File: config.mk
export PLATFORM = ihp-sg13g2
export DESIGN_NAME = pito_mem_to_axi_master
export DESIGN_NICKNAME = d
export VERILOG_FILES = /design/src/rtl/pito_pkg.sv /design/src/rtl/pito_mem_to_axi_master.sv
export SDC_FILE = /design/constraint.sdc
export NUM_CORES = 1
export LEC_CHECK = 0
export BUFFER_PORTS_ARGS = -buffer_cell sg13g2_buf_4
export CORE_UTILIZATION = 39
export CTS_CLUSTER_DIAMETER = 100
export CTS_CLUSTER_SIZE = 5
export DETAILED_ROUTE_END_ITERATION = 12
export GPL_TIMING_DRIVEN = 0
export PLACE_DENSITY_LB_ADDON = 0.08
export SETUP_SLACK_MARGIN = 0.15
export SLEW_MARGIN = 20
export SYNTH_ARGS = -nofsm -noshare
export SYNTH_HDL_FRONTEND = slang
export SYNTH_SLANG_ARGS = --single-unit
File: constraint.sdc
create_clock -name clk_i -period 1.9 [get_ports clk_i]
set_input_delay 0.095 -clock clk_i [delete_from_list [all_inputs] [get_ports clk_i]]
set_output_delay 0.095 -clock clk_i [all_outputs]
set_load 0.01 [all_outputs]
File: src/rtl/pito_pkg.sv
// Shared types and constants for the pito-side AXI initiator bridge.
//
// Holds the bridge FSM state enum, the fixed AXI attribute constants and the
// soc crossbar channel structs (id 6, addr 32, data 32, user 1).
package pito_pkg;

    typedef enum logic [2:0] {
        StIdle,
        StWr,
        StWrResp,
        StRdAddr,
        StRdData,
        StDone
    } m2a_state_e;

    localparam logic [2:0]  M2A_SIZE_WORD    = 3'b010;
    localparam int unsigned M2A_RESP_ERR_BIT = 1;
    localparam logic [1:0]  M2A_BURST_INCR   = 2'b01;

    localparam int unsigned SocIdWidth   = 6;
    localparam int unsigned SocAddrWidth = 32;
    localparam int unsigned SocDataWidth = 32;
    localparam int unsigned SocUserWidth = 1;

    typedef struct packed {
        logic [SocIdWidth-1:0]   id;
        logic [SocAddrWidth-1:0] addr;
        logic [7:0]              len;
        logic [2:0]              size;
        logic [1:0]              burst;
        logic                    lock;
        logic [3:0]              cache;
        logic [2:0]              prot;
        logic [3:0]              qos;
        logic [3:0]              region;
        logic [5:0]              atop;
        logic [SocUserWidth-1:0] user;
    } soc_aw_chan_t;

    typedef struct packed {
        logic [SocDataWidth-1:0]   data;
        logic [SocDataWidth/8-1:0] strb;
        logic                      last;
        logic [SocUserWidth-1:0]   user;
    } soc_w_chan_t;

    typedef struct packed {
        logic [SocIdWidth-1:0]   id;
        logic [1:0]              resp;
        logic [SocUserWidth-1:0] user;
    } soc_b_chan_t;

    typedef struct packed {
        logic [SocIdWidth-1:0]   id;
        logic [SocAddrWidth-1:0] addr;
        logic [7:0]              len;
        logic [2:0]              size;
        logic [1:0]              burst;
        logic                    lock;
        logic [3:0]              cache;
        logic [2:0]              prot;
        logic [3:0]              qos;
        logic [3:0]              region;
        logic [SocUserWidth-1:0] user;
    } soc_ar_chan_t;

    typedef struct packed {
        logic [SocIdWidth-1:0]   id;
        logic [SocDataWidth-1:0] data;
        logic [1:0]              resp;
        logic                    last;
        logic [SocUserWidth-1:0] user;
    } soc_r_chan_t;

    typedef struct packed {
        soc_aw_chan_t aw;
        logic         aw_valid;
        soc_w_chan_t  w;
        logic         w_valid;
        logic         b_ready;
        soc_ar_chan_t ar;
        logic         ar_valid;
        logic         r_ready;
    } soc_req_t;

    typedef struct packed {
        logic        aw_ready;
        logic        ar_ready;
        logic        w_ready;
        logic        b_valid;
        soc_b_chan_t b;
        logic        r_valid;
        soc_r_chan_t r;
    } soc_resp_t;

endpackage

File: src/rtl/pito_mem_to_axi_master.sv
// Initiator-side bridge: pito req/gnt/rvalid memory port -> AXI4 single-beat
// transactions, one outstanding at a time.
//
// Ports:
//   clk_i, rst_i        clock, asynchronous active-high reset
//   mem_req_i/gnt_o     request handshake (gnt only while idle)
//   mem_we_i/addr_i/be_i/wdata_i   request payload, registered on gnt
//   mem_rvalid_o        one-cycle completion pulse (reads and writes)
//   mem_rdata_o         read data, held until the next read completes
//   mem_err_o           completion carried SLVERR/DECERR
//   axi_req_o/resp_i    AXI channels towards a crossbar slave port
//   err_sticky_o        (PITO_M2A_POSTED_WRITE_EN only) sticky posted-write error
//
// Build option: define PITO_M2A_POSTED_WRITE_EN to acknowledge writes the cycle
// after grant and finish AW/W/B in the background.
module pito_mem_to_axi_master
    import pito_pkg::*;
#(
    parameter int unsigned          AxiIdWidth   = 6,
    parameter int unsigned          AxiAddrWidth = 32,
    parameter int unsigned          AxiDataWidth = 32,
    parameter int unsigned          AxiUserWidth = 1,
    parameter logic [AxiIdWidth-1:0] AxiId       = '0,
    parameter type                  axi_req_t    = soc_req_t,
    parameter type                  axi_resp_t   = soc_resp_t
) (
    input  logic                    clk_i,
    input  logic                    rst_i,
    input  logic                    mem_req_i,
    output logic                    mem_gnt_o,
    input  logic                    mem_we_i,
    input  logic [AxiAddrWidth-1:0] mem_addr_i,
    input  logic [3:0]              mem_be_i,
    input  logic [31:0]             mem_wdata_i,
    output logic                    mem_rvalid_o,
    output logic [31:0]             mem_rdata_o,
    output logic                    mem_err_o,
`ifdef PITO_M2A_POSTED_WRITE_EN
    output logic                    err_sticky_o,
`endif
    output axi_req_t                axi_req_o,
    input  axi_resp_t               axi_resp_i
);

    if (AxiDataWidth != 32) begin : g_dw_check
        $error("pito_mem_to_axi_master supports only 32-bit data");
    end
    if (AxiUserWidth < 1) begin : g_uw_check
        $error("pito_mem_to_axi_master needs AxiUserWidth >= 1");
    end

    m2a_state_e              state_q;
    logic [AxiAddrWidth-1:0] addr_q;
    logic [3:0]              be_q;
    logic [31:0]             wdata_q;
    logic                    aw_done_q;
    logic                    w_done_q;
    logic [31:0]             rdata_q;
    logic                    err_q;
`ifdef PITO_M2A_POSTED_WRITE_EN
    logic                    posted_q;
    logic                    err_sticky_q;
`endif

    // Valids are only high while the matching done flag is clear, so OR-ing in
    // the raw ready is the same as OR-ing in the handshake.
    logic aw_done_nx, w_done_nx;
    assign aw_done_nx = aw_done_q | axi_resp_i.aw_ready;
    assign w_done_nx  = w_done_q  | axi_resp_i.w_ready;

    always_ff @(posedge clk_i or posedge rst_i) begin
        if (rst_i) begin
            state_q      <= StIdle;
            addr_q       <= '0;
            be_q         <= '0;
            wdata_q      <= '0;
            aw_done_q    <= 1'b0;
            w_done_q     <= 1'b0;
            rdata_q      <= '0;
            err_q        <= 1'b0;
`ifdef PITO_M2A_POSTED_WRITE_EN
            posted_q     <= 1'b0;
            err_sticky_q <= 1'b0;
`endif
        end else begin
`ifdef PITO_M2A_POSTED_WRITE_EN
            posted_q <= 1'b0;
`endif
            unique case (state_q)
                StIdle: begin
                    if (mem_req_i) begin
                        addr_q    <= {mem_addr_i[AxiAddrWidth-1:2], 2'b00};
                        be_q      <= mem_be_i;
                        wdata_q   <= mem_wdata_i;
                        aw_done_q <= 1'b0;
                        w_done_q  <= 1'b0;
                        err_q     <= 1'b0;
                        state_q   <= mem_we_i ? StWr : StRdAddr;
`ifdef PITO_M2A_POSTED_WRITE_EN
                        posted_q  <= mem_we_i;
`endif
                    end
                end
                StWr: begin
                    aw_done_q <= aw_done_nx;
                    w_done_q  <= w_done_nx;
                    if (aw_done_nx && w_done_nx) begin
                        state_q <= StWrResp;
                    end
                end
                StWrResp: begin
                    if (axi_resp_i.b_valid) begin
`ifdef PITO_M2A_POSTED_WRITE_EN
                        // Completion was already reported; only the sticky flag
                        // can carry the error now.
                        err_sticky_q <= err_sticky_q | axi_resp_i.b.resp[M2A_RESP_ERR_BIT];
                        state_q      <= StIdle;
`else
                        err_q   <= axi_resp_i.b.resp[M2A_RESP_ERR_BIT];
                        state_q <= StDone;
`endif
                    end
                end
                StRdAddr: begin
                    if (axi_resp_i.ar_ready) begin
                        state_q <= StRdData;
                    end
                end
                StRdData: begin
                    if (axi_resp_i.r_valid) begin
                        rdata_q <= axi_resp_i.r.data;
                        err_q   <= axi_resp_i.r.resp[M2A_RESP_ERR_BIT];
                        state_q <= StDone;
                    end
                end
                StDone:  state_q <= StIdle;
                default: state_q <= StIdle;
            endcase
        end
    end

    assign mem_gnt_o   = mem_req_i && (state_q == StIdle);
    assign mem_rdata_o = rdata_q;
    assign mem_err_o   = err_q;
`ifdef PITO_M2A_POSTED_WRITE_EN
    assign mem_rvalid_o = (state_q == StDone) || posted_q;
    assign err_sticky_o = err_sticky_q;
`else
    assign mem_rvalid_o = (state_q == StDone);
`endif

    always_comb begin
        axi_req_o = '0;

        axi_req_o.aw.id    = AxiId;
        axi_req_o.aw.addr  = addr_q;
        axi_req_o.aw.size  = M2A_SIZE_WORD;
        axi_req_o.aw.burst = M2A_BURST_INCR;
        axi_req_o.aw_valid = (state_q == StWr) && !aw_done_q;

        axi_req_o.w.data   = wdata_q;
        axi_req_o.w.strb   = be_q;
        axi_req_o.w.last   = 1'b1;
        axi_req_o.w_valid  = (state_q == StWr) && !w_done_q;

        axi_req_o.b_ready  = (state_q == StWrResp);

        axi_req_o.ar.id    = AxiId;
        axi_req_o.ar.addr  = addr_q;
        axi_req_o.ar.size  = M2A_SIZE_WORD;
        axi_req_o.ar.burst = M2A_BURST_INCR;
        axi_req_o.ar_valid = (state_q == StRdAddr);

        axi_req_o.r_ready  = (state_q == StRdData);
    end

    logic unused_bits;
    assign unused_bits = ^{mem_addr_i[1:0], axi_resp_i.b.id, axi_resp_i.b.resp[0],
                           axi_resp_i.b.user, axi_resp_i.r.id, axi_resp_i.r.resp[0],
                           axi_resp_i.r.last, axi_resp_i.r.user};

endmodule

# Word-level counts from Yosys, hierarchy flattened
# Index checks and enable logic that the tools add are counted.
# Widths: inputs -> output; s select.
dict set report word_totals {
  regBits 104
  in_bits 128
  output_inout_bits 220
  word_cells 47
}
dict set report op_classes {
  n_eq_ne 10
  n_mux 13
  n_bitwise 2
  reduce_logical 14
}
# cell n
set ops {}
lappend ops {{$mux 3} 5}
lappend ops {{$pmux 3 s5} 1}
lappend ops {{$eq 3x2->1 const B} 2}
lappend ops {{$eq 3x3->1 const B} 2}
lappend ops {{$ne 2x1->1 const B} 3}
lappend ops {{$reduce_and 2->1} 3}
lappend ops {{$reduce_and 5->1} 1}
lappend ops {{$logic_and 1x1->1} 4}
lappend ops {{$ne 2x2->1 const B} 2}
lappend ops {{$pmux 1 s2} 2}
lappend ops {{$reduce_and 4->1} 1}
lappend ops {{$eq 3x1->1 const B} 1}
lappend ops {{$logic_not 3->1} 1}
lappend ops {{$mux 1} 3}
lappend ops {{$pmux 1 s3} 1}
lappend ops {{$reduce_bool 3->1} 1}
lappend ops {{$logic_not 1->1} 2}
lappend ops {{$mux 2} 1}
lappend ops {{$or 1x1->1} 2}
lappend ops {{$reduce_bool 2->1} 1}

# Longest topological paths before layout
# Gate-level depths: netlist of run 1.
dict set report logic_depth {
  ltp_word 4
  ltp_mapped 7
  depth_no_buf 4
}

# Worst setup path after synthesis of run 1
# No wires, ideal clock.
dict set report synth_timing {
  path_type {flip-flop to flip-flop}
  from {register state_q[1]}
  to {register rdata_q[0], in the netlist mem_rdata_o[0]}
  setup_time_ps 122
  t_arrival_ps 880
  t_required_ps 1778
  path_slack_ps 898
  path_stages_with_launch 5
  n_path_buf 1
  period_less_slack_ps 1002
  cell_sequence {dfrbpq_1 -> nand2b_2 -> nor3_2 -> buf_8 -> mux2_1}
}
dict set report synth_via {
  elab_chain_cells 2
}
# element line_no
set synth_lines {}
lappend synth_lines {{start, declared} pito_mem_to_axi_master.sv:52} ;# m2a_state_e state_q;
lappend synth_lines {{start signal, assigned} pito_mem_to_axi_master.sv:73} ;# state_q <= StIdle;
lappend synth_lines {{start signal, assigned} pito_mem_to_axi_master.sv:98} ;# state_q <= mem_we_i ? StWr : StRdAddr;
lappend synth_lines {{start signal, assigned} pito_mem_to_axi_master.sv:108} ;# state_q <= StWrResp;
lappend synth_lines {{$eq 3x3->1} pito_mem_to_axi_master.sv:89} ;# unique case (state_q)
lappend synth_lines {{$reduce_and 2->1 (no source line)} --}
lappend synth_lines {{end signal, assigned} pito_mem_to_axi_master.sv:131} ;# rdata_q <= axi_resp_i.r.data;
lappend synth_lines {{end, declared} pito_mem_to_axi_master.sv:58} ;# logic [31:0] rdata_q;
# Every way passes these cells.
# A chain may end at the register's enable or synchronous reset.

# Final worst setup path of run 1
dict set report layout_timing {
  from {register state_q[0]}
  to {output mem_gnt_o}
}
dict set report layout_via {
  elab_chain_cells 2
}
# element line_no
set layout_lines {}
lappend layout_lines {{$logic_not 3->1} pito_mem_to_axi_master.sv:142} ;# assign mem_gnt_o = mem_req_i && (state_q == StIdle);
lappend layout_lines {{$logic_and 1x1->1} pito_mem_to_axi_master.sv:142}
lappend layout_lines {{end, declared} pito_mem_to_axi_master.sv:30} ;# output logic mem_gnt_o,
# Every way passes these cells.

==> results of run 1 <==
## through the flow
stage	total power [mW]	cell area [µm²]	setup slack [ns]	utilization [%]	hold slack [ns]
after floorplan	6.40	8960	0.687	-	0.212
after CTS	10.7	15100	0.219	72.0	0.000853
after detailed placement	8.59	12700	0.445	60.6	0.288
final	10.6	15100	0.367	72.2	0.0111
after global placement	8.51	12500	0.244	59.6	0.289
after global routing	11.1	15100	0.234	72.2	0.00305
## sequential cells by signal (all words and copies together), names as in the netlist
| register | flops |
|---|---|
| addr_q | 30 |
| state_q | 3 |
| mem_err_o | 1 |
| be_q | 4 |
| aw_done_q | 1 |
| w_done_q | 1 |
| mem_rdata_o | 32 |
| wdata_q | 32 |
## cell usage after synthesis
cell type  count  area share [%]
tielo          1           0.087
o21ai_1        2            0.22
dfrbpq_1     104              61
nor2_1        10            0.87
a221oi_1       2            0.35
tiehi          1           0.087
and2_1         2            0.22
inv_1          5            0.33
mux2_1        98              21
nor2b_1        1            0.11
or2_1          2            0.22
mux2_2         2            0.48
a22oi_1        1            0.13
nand2b_1       3            0.33
nor3_2         1            0.20
buf_8         10             2.8
nand2_1        1           0.087
a21oi_1        4            0.43
a21o_1         1            0.15
buf_4          2            0.35
buf_1        114             9.9
nand3b_1       1            0.15
nand2b_2       1            0.17
and3_1         1            0.15
## what timing repair did
item	in CTS	in global routing
endpoints found under the setup margin	0	1
hold buffers	98	2
resized for setup	0	1
hold endpoints to repair	98	2
## final cells by class
| cell class | count | area, µm² | area share, % |
|---|---|---|---|
| inverter | 5 | 29.0 | 0.192 |
| tie | 84 | 610 | 4.03 |
| buffer | 126 | 1090 | 7.22 |
| timing repair buffer | 372 | 5380 | 35.6 |
| multi-input combinational | 133 | 2130 | 14.1 |
| sequential | 104 | 5090 | 33.7 |
| clock buffer | 17 | 749 | 4.95 |
| clock inverter | 8 | 43.5 | 0.288 |
## cells by family after synthesis
logic type             after synthesis
DFF                                104
and+or+nand+nor                     23
muxes                              100
AOI/OAI and AO/OA                   10
buffers and inverters              131
other                                2
## power by group through the flow
stage / logic [mW] / clock network [mW] / registers [mW]
after floorplan: 1.38 / 0 / 5.02
after global placement: 3.58 / 0 / 4.93
after global routing: 4.04 / 2.01 / 5.03
after CTS: 3.79 / 1.94 / 4.92
after detailed placement: 3.66 / 0 / 4.94
final: 3.80 / 1.90 / 4.93
## how the worst min path moves through the flow
| stage | start | endpoint | slack, ns | cells after the start |
|---|---|---|---|---|
| global route | mem_wdata_i[31] | wdata_q[31]$_DFFE_PP0P_ | 0.003 | 2 |
| CTS | mem_wdata_i[31] | wdata_q[31]$_DFFE_PP0P_ | 0.0009 | 2 |
| floorplan | axi_resp_i[53] | w_done_q$_DFFE_PP0P_ | 0.21 | 2 |
| global placement | w_done_q$_DFFE_PP0P_ | w_done_q$_DFFE_PP0P_ | 0.29 | 2 |
| detailed placement | axi_resp_i[53] | w_done_q$_DFFE_PP0P_ | 0.29 | 3 |
| finish | mem_wdata_i[31] | wdata_q[31]$_DFFE_PP0P_ | 0.01 | 2 |
## metal layers
layer	up-vias	GRT usage (%)	wire length [µm]
Metal5	-	0	0
Metal4	0	0	103
Metal3	22	15.1	10500
Metal2	1794	25.5	13900
Metal1	2083	-	-
==> results.tsv, run 1 <==
metric	value	unit
period_share	80.7	%
grtUsageTotal	9.84	%
crit_chain	buf_4 -> buf_1 -> inv_1 -> and3_1 -> buf_4 -> buf_8 -> buf_2 -> buf_4	
gp_congestion	0.607	
grt_max_degree	17	
grt-ovfl-total	0	
worstSetupEndpointType	output pin	
ios	348	
crit_type	reg2out	
final.setup.tns	0	ns
die_x	181	µm
clk_path_buf_depth	2	
seq_area_frac_synth	60.9	%
cp_slowest_stage_delay	0.17	ns
dieArea	32900	µm²
cts_htree_levels	4	
slew_headroom	86.1	%
status	finished with violations	
synth-simple-area-share	2.50	%
io_buffers	244	
critPathCapture	mem_gnt_o	
syn_inst	370	
drt_iter0_drc	125	
via_per_inst	4.59	
p_sw_share	23.0	%
design.core.area	21000	µm²
cp-start-kind	register	
critPathBufInv	7	
antenna_found_initial	0	
initial_core_util	39.9	%
clock-root-buffer	buf_8	
r2r_start	state_q[0]$_DFFE_PP0P_	
nets	971	
p_int	8.19	mW
irDropWorstVdd	8290	µV
cp_max_fo	8	
pwr_density_cell	703	nW/µm²
drv_fanout	1	
diodes	0	
final_cells	849	
crit_path_top_delay_cell	dfrbpq_1	
firstDrtPassIters	4	
dp_hpwl	18700	µm
cp_common_cell	buf_4	
hold_violations	0	
yosysWarnings	1	
hold_class	in2reg	
r2r_end	mem_rdata_o[24]$_DFFE_PP0P_	
cp_top_family	buffers and inverters	
max_freq	0.652	GHz
p_switching	2.44	mW
antenna_left	0	
drc	0	
reg2reg_slack	0.46	ns
slew_viol_final	0	
clkPwrFrac	17.9	%
skew	0.00487	ns
ff2ff_path_depth	6	
tritoncts	done	
yosys_register_bits	104	
cts.clk_slew.worst_paths	0.03	ns
layout_commonest_cell	buf_4	
combPwrFrac	35.8	%
fillers	859	
layout_common_cells	246 x buf_4, 141 x buf_1, 104 x dfrbpq_1	
synth_area_per_cell	22.6	µm²
die_y	181	µm
startpoint	state_q[0]$_DFFE_PP0P_	
rsz0062_at_grt	false	
wl	24500	µm
placed_cells	724	
grt_pass1_wl	35600	µm
worstPathArrival	1.44	ns
cts_setup_buffers	0	
nWellTaps	0	
p_leak	541	nW
tightest_slew	0.349	ns
grt_pass1_vias	4351	
synth_mux_area_share	21.7	%
yosysUniqueCellTypes	24	
synth_xor_area_share	0	%
synth_compound_area_share	1.28	%
finalCriticalPeriod	1.53	ns
clock_latency	0.29	ns
failed_checks	fanout limit	
synth_comb_area_leader	multiplexers	
row_count	38	
setup_viol	0	
area_growth_syn_to_layout	81.0	%
seqPwrFrac	46.4	%
numCtsBuffers	17	
drv_cap	0	
syn_area	8360	µm²
wl_per_cell	28.9	µm
cp.depth	8	
required	1.80	ns
clock_sinks	104	
vias	3899	
layout-drive-gt1-share	32.9	%
No activity file was read; power rests on OpenSTA's default activity.
==> run 2: changes to the inputs <==
--- a/config.mk
+++ b/config.mk
@@ -5,6 +5,7 @@
 export SDC_FILE = /design/constraint.sdc
 export NUM_CORES = 1
 export LEC_CHECK = 0
+export ABC_AREA = 1
 export BUFFER_PORTS_ARGS = -buffer_cell sg13g2_buf_4
 export CORE_UTILIZATION = 39
 export CTS_CLUSTER_DIAMETER = 100
==> constraint.sdc (replaced) <==
create_clock -name clk_i -period 1.2 [get_ports clk_i]
set_input_delay 0.06 -clock clk_i [delete_from_list [all_inputs] [get_ports clk_i]]
set_output_delay 0.06 -clock clk_i [all_outputs]
set_load 0.01 [all_outputs]
==> run 2 against run 1 <==
Against the previous run: the run still ends with fanout limit unresolved; setup slack worse by 0.26 ns; final cell count is 4.9% higher; routed wire length is 3.7% higher; non-clock buffer count is 30 higher; global-route usage is 0.32 points higher; flip-flop and latch count stayed put; clock-buffer cell count stayed put; sequential power is 58% higher; die area is 0.22% higher; largest cell class unchanged; highest routed layer unchanged.
==> results.tsv, run 2 <==
metric	value	unit	change
drt_iter0_drc	185		was 125
drv_fanout	1		unchanged
via_per_inst	4.62		was 4.59
finalCriticalPeriod	1.09	ns	
hold_violations	0		unchanged
synth_ff_type	dfrbpq_1		unchanged
routed-wl-metal4	206	µm	was 103 µm
layout_common_cells	244 x buf_4, 154 x buf_1, 101 x dfrbpq_1		was 246 x buf_4, 141 x buf_1, 104 x dfrbpq_1
grt_max_degree	17		unchanged
setup_viol	0		unchanged
p_leak	512	nW	was 541 nW
fillers	816		was 859
clock_sinks	104		unchanged
seq_area_frac_synth	60.8	%	was 60.9%
ff2ff_path_depth	10		was 6
worstSetupEndpointType	output pin		unchanged
drc	0		unchanged
max_freq	0.918	GHz	
firstDrtPassIters	4		unchanged
yosys.area.top_type	dfrbpq_1		unchanged
hold_class	in2reg		unchanged
layout-drive-gt1-share	35.4	%	was 32.9%
cp-start-kind	register		unchanged
top_layer_used	Metal4		unchanged
placed_cells	734		was 724
startpoint	state_q[1]$_DFFE_PP0P_		was state_q[0]$_DFFE_PP0P_
irDropWorstVdd	17100	µV	was 8290 µV
r2r_start	state_q[1]$_DFFE_PP0P_		was state_q[0]$_DFFE_PP0P_
initial_core_util	40.0	%	was 39.9%
r2r_end	state_q[1]$_DFFE_PP0P_		was mem_rdata_o[24]$_DFFE_PP0P_
clock-root-buffer	buf_8		unchanged
cp_slowest_stage_delay	0.19	ns	was 0.17 ns
yosysUniqueCellTypes	20		was 24
final_util	75.8	%	was 72.2%
clock_latency	0.29	ns	about the same
diodes	0		unchanged
status	finished with violations		unchanged
layout_commonest_cell	buf_4		unchanged
dp_hpwl	18700	µm	about the same
slew_headroom	90.3	%	was 86.1%
grtUsageTotal	10.2	%	was 9.84%
ios	348		unchanged
synth_area_leaders	dfrbpq_1 61%, mux2_1 20%, buf_1 9.9%		was dfrbpq_1 61%, mux2_1 21%, buf_1 9.9%
die_y	182	µm	was 181 µm
crit_path_top_delay_cell	dfrbpq_2		was dfrbpq_1
grt_pass1_vias	4579		was 4,351
yosysMostFrequentCell	buf_1		unchanged
synth_top_cell_area_share	60.8	%	was 60.9%
yosysWarnings	1		unchanged
yosys_register_bits	104		unchanged
tightest_slew	0.243	ns	was 0.349 ns
cp_max_fo	3		was 8
die_x	182	µm	was 181 µm
skew	0.00386	ns	was 0.00487 ns
period_share	90.7	%	
row_count	38		unchanged
tritoncts	done		unchanged
syn_inst	380		was 370
grt-ovfl-total	0		unchanged
dieArea	33000	µm²	was 32,900 µm²
final_cells	891		was 849
drt-metal2-wl	14400	µm	was 13,900 µm
synth_area_per_cell	22.1	µm²	was 22.6 µm²
worstPathArrival	1.03	ns	was 1.44 ns
cts_htree_levels	4		unchanged
antenna_found_initial	0		unchanged
wl	25500	µm	was 24,500 µm
grt_pass1_wl	36900	µm	was 35,600 µm
numCtsBuffers	17		unchanged
nets	1013		was 971
crit_chain	buf_2 -> buf_8 -> buf_1 -> nand2_2 -> nor2_1 -> buf_4		was buf_4 -> buf_1 -> inv_1 -> and3_1 -> buf_4 -> buf_8 -> buf_2 -> buf_4
antenna_left	0		unchanged
rsz0062_at_grt	true		was false
wl_per_cell	28.6	µm	was 28.9 µm
clk_path_buf_depth	2		unchanged
failed_checks	fanout limit		unchanged
nWellTaps	0		unchanged
cts.clk_slew.worst_paths	0.03	ns	about the same
finalPower	17.6	mW	was 10.6 mW
crit_type	reg2out		unchanged
gp_congestion	0.601		was 0.607
drv_cap	0		unchanged
area_growth_syn_to_layout	89.5	%	was 81.0%
synth_common_cells	114 x buf_1, 104 x dfrbpq_1, 91 x mux2_1		was 114 x buf_1, 104 x dfrbpq_1, 98 x mux2_1
vias	4114		was 3,899
pwr_density_cell	1110	nW/µm²	was 703 nW/µm²
design.core.area	21000	µm²	unchanged
reg2reg_slack	0.13	ns	was 0.46 ns
io_buffers	244		unchanged
required	1.14	ns	was 1.80 ns
slew_viol_final	0		unchanged
dr_wl_metal3	10800	µm	was 10,500 µm
syn_area	8380	µm²	was 8360 µm²
critPathCapture	axi_req_o[1]		was mem_gnt_o
## run 2: final cells by class
cell class	count	area [µm²]	share of cell area (%)
plain buffers	124	1110	6.97
clock buffers	17	749	4.72
clock inverters	8	43.5	0.274
inverters	9	63.5	0.400
multi-input cells	141	2170	13.7
flip-flops and latches	104	5100	32.1
tie cells	84	610	3.84
repair buffers	404	6050	38.0
## run 2: report_power, final
part           total [mW]  switching (mW)  internal (mW)
Clock                3.02            1.01           2.01
Combinational        6.77            2.38           4.39
Sequential           7.80           0.719           7.08
## run 2: worst min-delay path by stage
| stage | startpoint | to | slack (ns) | depth (start not counted) |
|---|---|---|---|---|
| after CTS | axi_resp_i[53] | w_done_q$_DFFE_PP0P_ | 0.005 | 3 |
| after floorplan | mem_addr_i[22] | addr_q[22]$_DFFE_PP0P_ | 0.19 | 1 |
| after detailed placement | mem_wdata_i[12] | wdata_q[12]$_DFFE_PP0P_ | 0.26 | 2 |
| after global routing | mem_we_i | state_q[1]$_DFFE_PP0P_ | 0.01 | 4 |
| final | axi_resp_i[53] | w_done_q$_DFFE_PP0P_ | 0.02 | 3 |
| after global placement | mem_be_i[0] | be_q[0]$_DFFE_PP0P_ | 0.25 | 2 |
## run 2: logic make-up (layout without fill, tap and decap cells)
| group | after synthesis | in the layout | synth area share, % |
|---|---|---|---|
| DFF | 104 | 104 | 60.8 |
| other | 2 | 84 | 0.173 |
| muxes | 98 | 98 | 21.4 |
| and+or+nand+nor | 38 | 38 | 3.70 |
| buffers and inverters | 133 | 562 | 13.5 |
| AOI/OAI and AO/OA | 5 | 5 | 0.541 |
## run 2: through the flow
step | instance area [µm²] | hold slack (ns) | setup WS [ns] | TNS, ns
after detailed placement | 12700 | 0.255 | -0.578 | -16.76
after floorplan | 8980 | 0.189 | 0.170 | 0
after global placement | 12500 | 0.254 | 0.0585 | 0
after global routing | 15900 | 0.0113 | 0.0224 | 0
after CTS | 15500 | 0.00503 | 0.0876 | 0
final | 15900 | 0.0202 | 0.111 | 0
## run 2: layer usage
layer | track usage [%] | vias up
Metal4 | 0.0954 | 0
Metal3 | 15.2 | 34
Metal2 | 26.6 | 1909
Metal1 | - | 2171
Metal5 | 0 | -
## run 2: worst max-delay path, delay by kind of cell (launching register included)
family,cells,cell delay (ns)
flip-flops,1,0.19
buffers and inverters,4,0.37
AND/OR/NAND/NOR,2,0.17
## run 2: what timing repair did
| action | in CTS | in global routing |
|---|---|---|
| endpoints found under the setup margin | 95 | 83 |
| hold buffers | 100 | 0 |
| pin swaps | 4 | 3 |
| endpoints found under the hold margin | 100 | 0 |
| resized for setup | 36 | 29 |
| setup buffers | 17 | 15 |
==> run 3: changes to the inputs <==
--- a/config.mk
+++ b/config.mk
@@ -5,7 +5,6 @@
 export SDC_FILE = /design/constraint.sdc
 export NUM_CORES = 1
 export LEC_CHECK = 0
-export ABC_AREA = 1
 export BUFFER_PORTS_ARGS = -buffer_cell sg13g2_buf_4
 export CORE_UTILIZATION = 39
 export CTS_CLUSTER_DIAMETER = 100
==> constraint.sdc (replaced) <==
create_clock -name clk_i -period 1.2 [get_ports clk_i]
set_input_delay 0.06 -clock clk_i [delete_from_list [all_inputs] [get_ports clk_i]]
set_output_delay 0.06 -clock clk_i [all_outputs]
set_load 0.02 [all_outputs]
==> run 3 against run 2 <==
Against the previous run: the flow still finishes with violations (fanout limit); flip-flop and latch count is the same; sequential share of layout area shrank 0.53 points; routed wire length shrank 2.9%; via count shrank 4.5%; sequential power is essentially flat; design area grew 1.7%; fmax shrank 3.5%; clock skew is essentially flat; non-clock buffer count shrank 7; critical path type is now reg2reg; largest cell class unchanged.
==> results.tsv, run 3 (same netlist as run 1, synthesis figures left out) <==
metric	value	unit	change
crit_path_top_delay_cell	dfrbpq_2		unchanged
final_util	77.1	%	was 75.8%
nets	994		was 1,013
clock_sinks	104		unchanged
drt-metal2-wl	14400	µm	about the same
layout_common_cells	242 x buf_4, 137 x buf_1, 103 x dlygate4sd3_1		was 244 x buf_4, 154 x buf_1, 101 x dfrbpq_1
firstDrtPassIters	4		unchanged
numCtsBuffers	17		unchanged
slew_viol_final	0		unchanged
crit_chain	buf_8 -> buf_16 -> inv_8 -> and3_1 -> buf_8 -> buf_2 -> buf_8 -> buf_16 -> buf_16 -> mux2_1		was buf_2 -> buf_8 -> buf_1 -> nand2_2 -> nor2_1 -> buf_4
design.core.area	21000	µm²	unchanged
dp_hpwl	18800	µm	was 18,700 µm
drv_cap	0		unchanged
cts.clk_slew.worst_paths	0.03	ns	about the same
finalInstanceArea	16200	µm²	was 15,900 µm²
layout_commonest_cell	buf_4		unchanged
dieArea	32900	µm²	was 33,000 µm²
gp_congestion	0.610		was 0.601
failed_checks	fanout limit		unchanged
grt_pass1_wl	35200	µm	was 36,900 µm
area_growth_syn_to_layout	93.2	%	was 89.5%
die_y	181	µm	was 182 µm
p_leak	506	nW	was 512 nW
hold_class	in2reg		unchanged
max_freq	0.886	GHz	was 0.918 GHz
required	1.38	ns	was 1.14 ns
pwr_density_cell	1150	nW/µm²	was 1110 nW/µm²
tightest_slew	0.236	ns	was 0.243 ns
dpl_cell_area	12700	µm²	about the same
drt_iter0_drc	175		was 185
antenna_found_initial	0		unchanged
clk_path_buf_depth	2		unchanged
dr_wl_metal3	10200	µm	was 10,800 µm
hold_violations	0		unchanged
via_per_inst	4.50		was 4.62
clock_latency	0.30	ns	was 0.29 ns
ios	348		unchanged
cts_htree_levels	4		unchanged
initial_core_util	39.9	%	was 40.0%
setup_viol	0		unchanged
cp_slowest_stage_delay	0.18	ns	was 0.19 ns
grt_pass1_vias	4288		was 4,579
vias	3928		was 4,114
dp_worst_setup_slack	-0.230	ns	was -0.578 ns
clock-root-buffer	buf_8		unchanged
grt-ovfl-total	0		unchanged
row_count	38		unchanged
routed-wl-metal4	154	µm	was 206 µm
die_x	181	µm	was 182 µm
worst_slack	0.0712	ns	was 0.111 ns
crit_type	reg2reg		was reg2out
wl_per_cell	28.3	µm	was 28.6 µm
slew_headroom	90.6	%	was 90.3%
nWellTaps	0		unchanged
rsz0062_at_grt	true		unchanged
status	finished with violations		unchanged
grt_max_degree	17		unchanged
grtUsageTotal	9.80	%	was 10.2%
io_buffers	244		unchanged
drv_fanout	1		unchanged
drc	0		unchanged
wl	24700	µm	was 25,500 µm
period_share	94.1	%	was 90.7%
tritoncts	done		unchanged
finalCriticalPeriod	1.13	ns	was 1.09 ns
finalPower	18.6	mW	was 17.6 mW
worstPathArrival	1.30	ns	was 1.03 ns
irDropWorstVdd	13500	µV	was 17,100 µV
antenna_left	0		unchanged
diodes	0		unchanged
cp-start-kind	register		unchanged
worstSetupEndpointType	register		was output pin
skew	0.00428	ns	was 0.00386 ns
cp_max_fo	8		was 3
layout-drive-gt1-share	35.6	%	was 35.4%
whs	0.0406	ns	was 0.0202 ns
## run 3: routing by layer
metal / vias to the layer above / GRT usage (%) / share of wire, %
Metal1: 2133 / - / -
Metal2: 1775 / 26.5 / 58
Metal3: 20 / 14.2 / 41
Metal4: 0 / 0 / 0.62
Metal5: - / 0 / 0
## run 3: critical path, delay by kind of cell (launching register included)
kind          cells  cell delay, ns
simple gates      1            0.12
mux               1            0.16
buf+inv           8            0.56
flops             1            0.18
## run 3: path summary, 6_finish.rpt
check	start	to	slack (ns)	depth (start not counted)
worst min register to register	mem_err_o$_DFFE_PP0P_	mem_err_o$_DFFE_PP0P_	0.31	2
min in group asynchronous	rst_i	wdata_q[2]$_DFFE_PP0P_	0.30	4
worst max-delay path	state_q[0]$_DFFE_PP0P_	addr_q[27]$_DFFE_PP0P_	0.07	10
worst min-delay path	axi_resp_i[45]	mem_err_o$_DFFE_PP0P_	0.04	4
max in group asynchronous	rst_i	mem_rdata_o[15]$_DFFE_PP0P_	0.27	6
worst max register to register	state_q[0]$_DFFE_PP0P_	addr_q[27]$_DFFE_PP0P_	0.07	10
## run 3: repair_timing
item                                   4_1_cts  5_1_grt
endpoints found under the hold margin      103        0
setup buffers                               11        8
pin swaps                                    1        3
setup endpoints to repair                  105       92
cloned                                       0        0
resized for setup                           52       20
hold buffers                               103        0
## run 3: through the flow
step / setup TNS, ns / std cells
floorplan: 0 / 452
global placement: 0 / 696
detailed placement: -16.50 / 725
CTS: 0 / 864
global route: 0 / 872
finish: 0 / 872
## run 3: power breakdown
group          switching, mW  internal, mW
Sequential             0.755          7.08
Clock                   1.01          2.01
Combinational           3.09          4.70
## run 3: area by class of cell
class / instances / area, µm²
multi-input cells: 133 / 2140
flip-flops and latches: 104 / 5100
tie cells: 84 / 610
plain buffers: 126 / 1260
repair buffers: 395 / 6200
inverters: 5 / 45.4
fillers: 801 / 4800
clock buffers: 17 / 749
clock inverters: 8 / 43.5
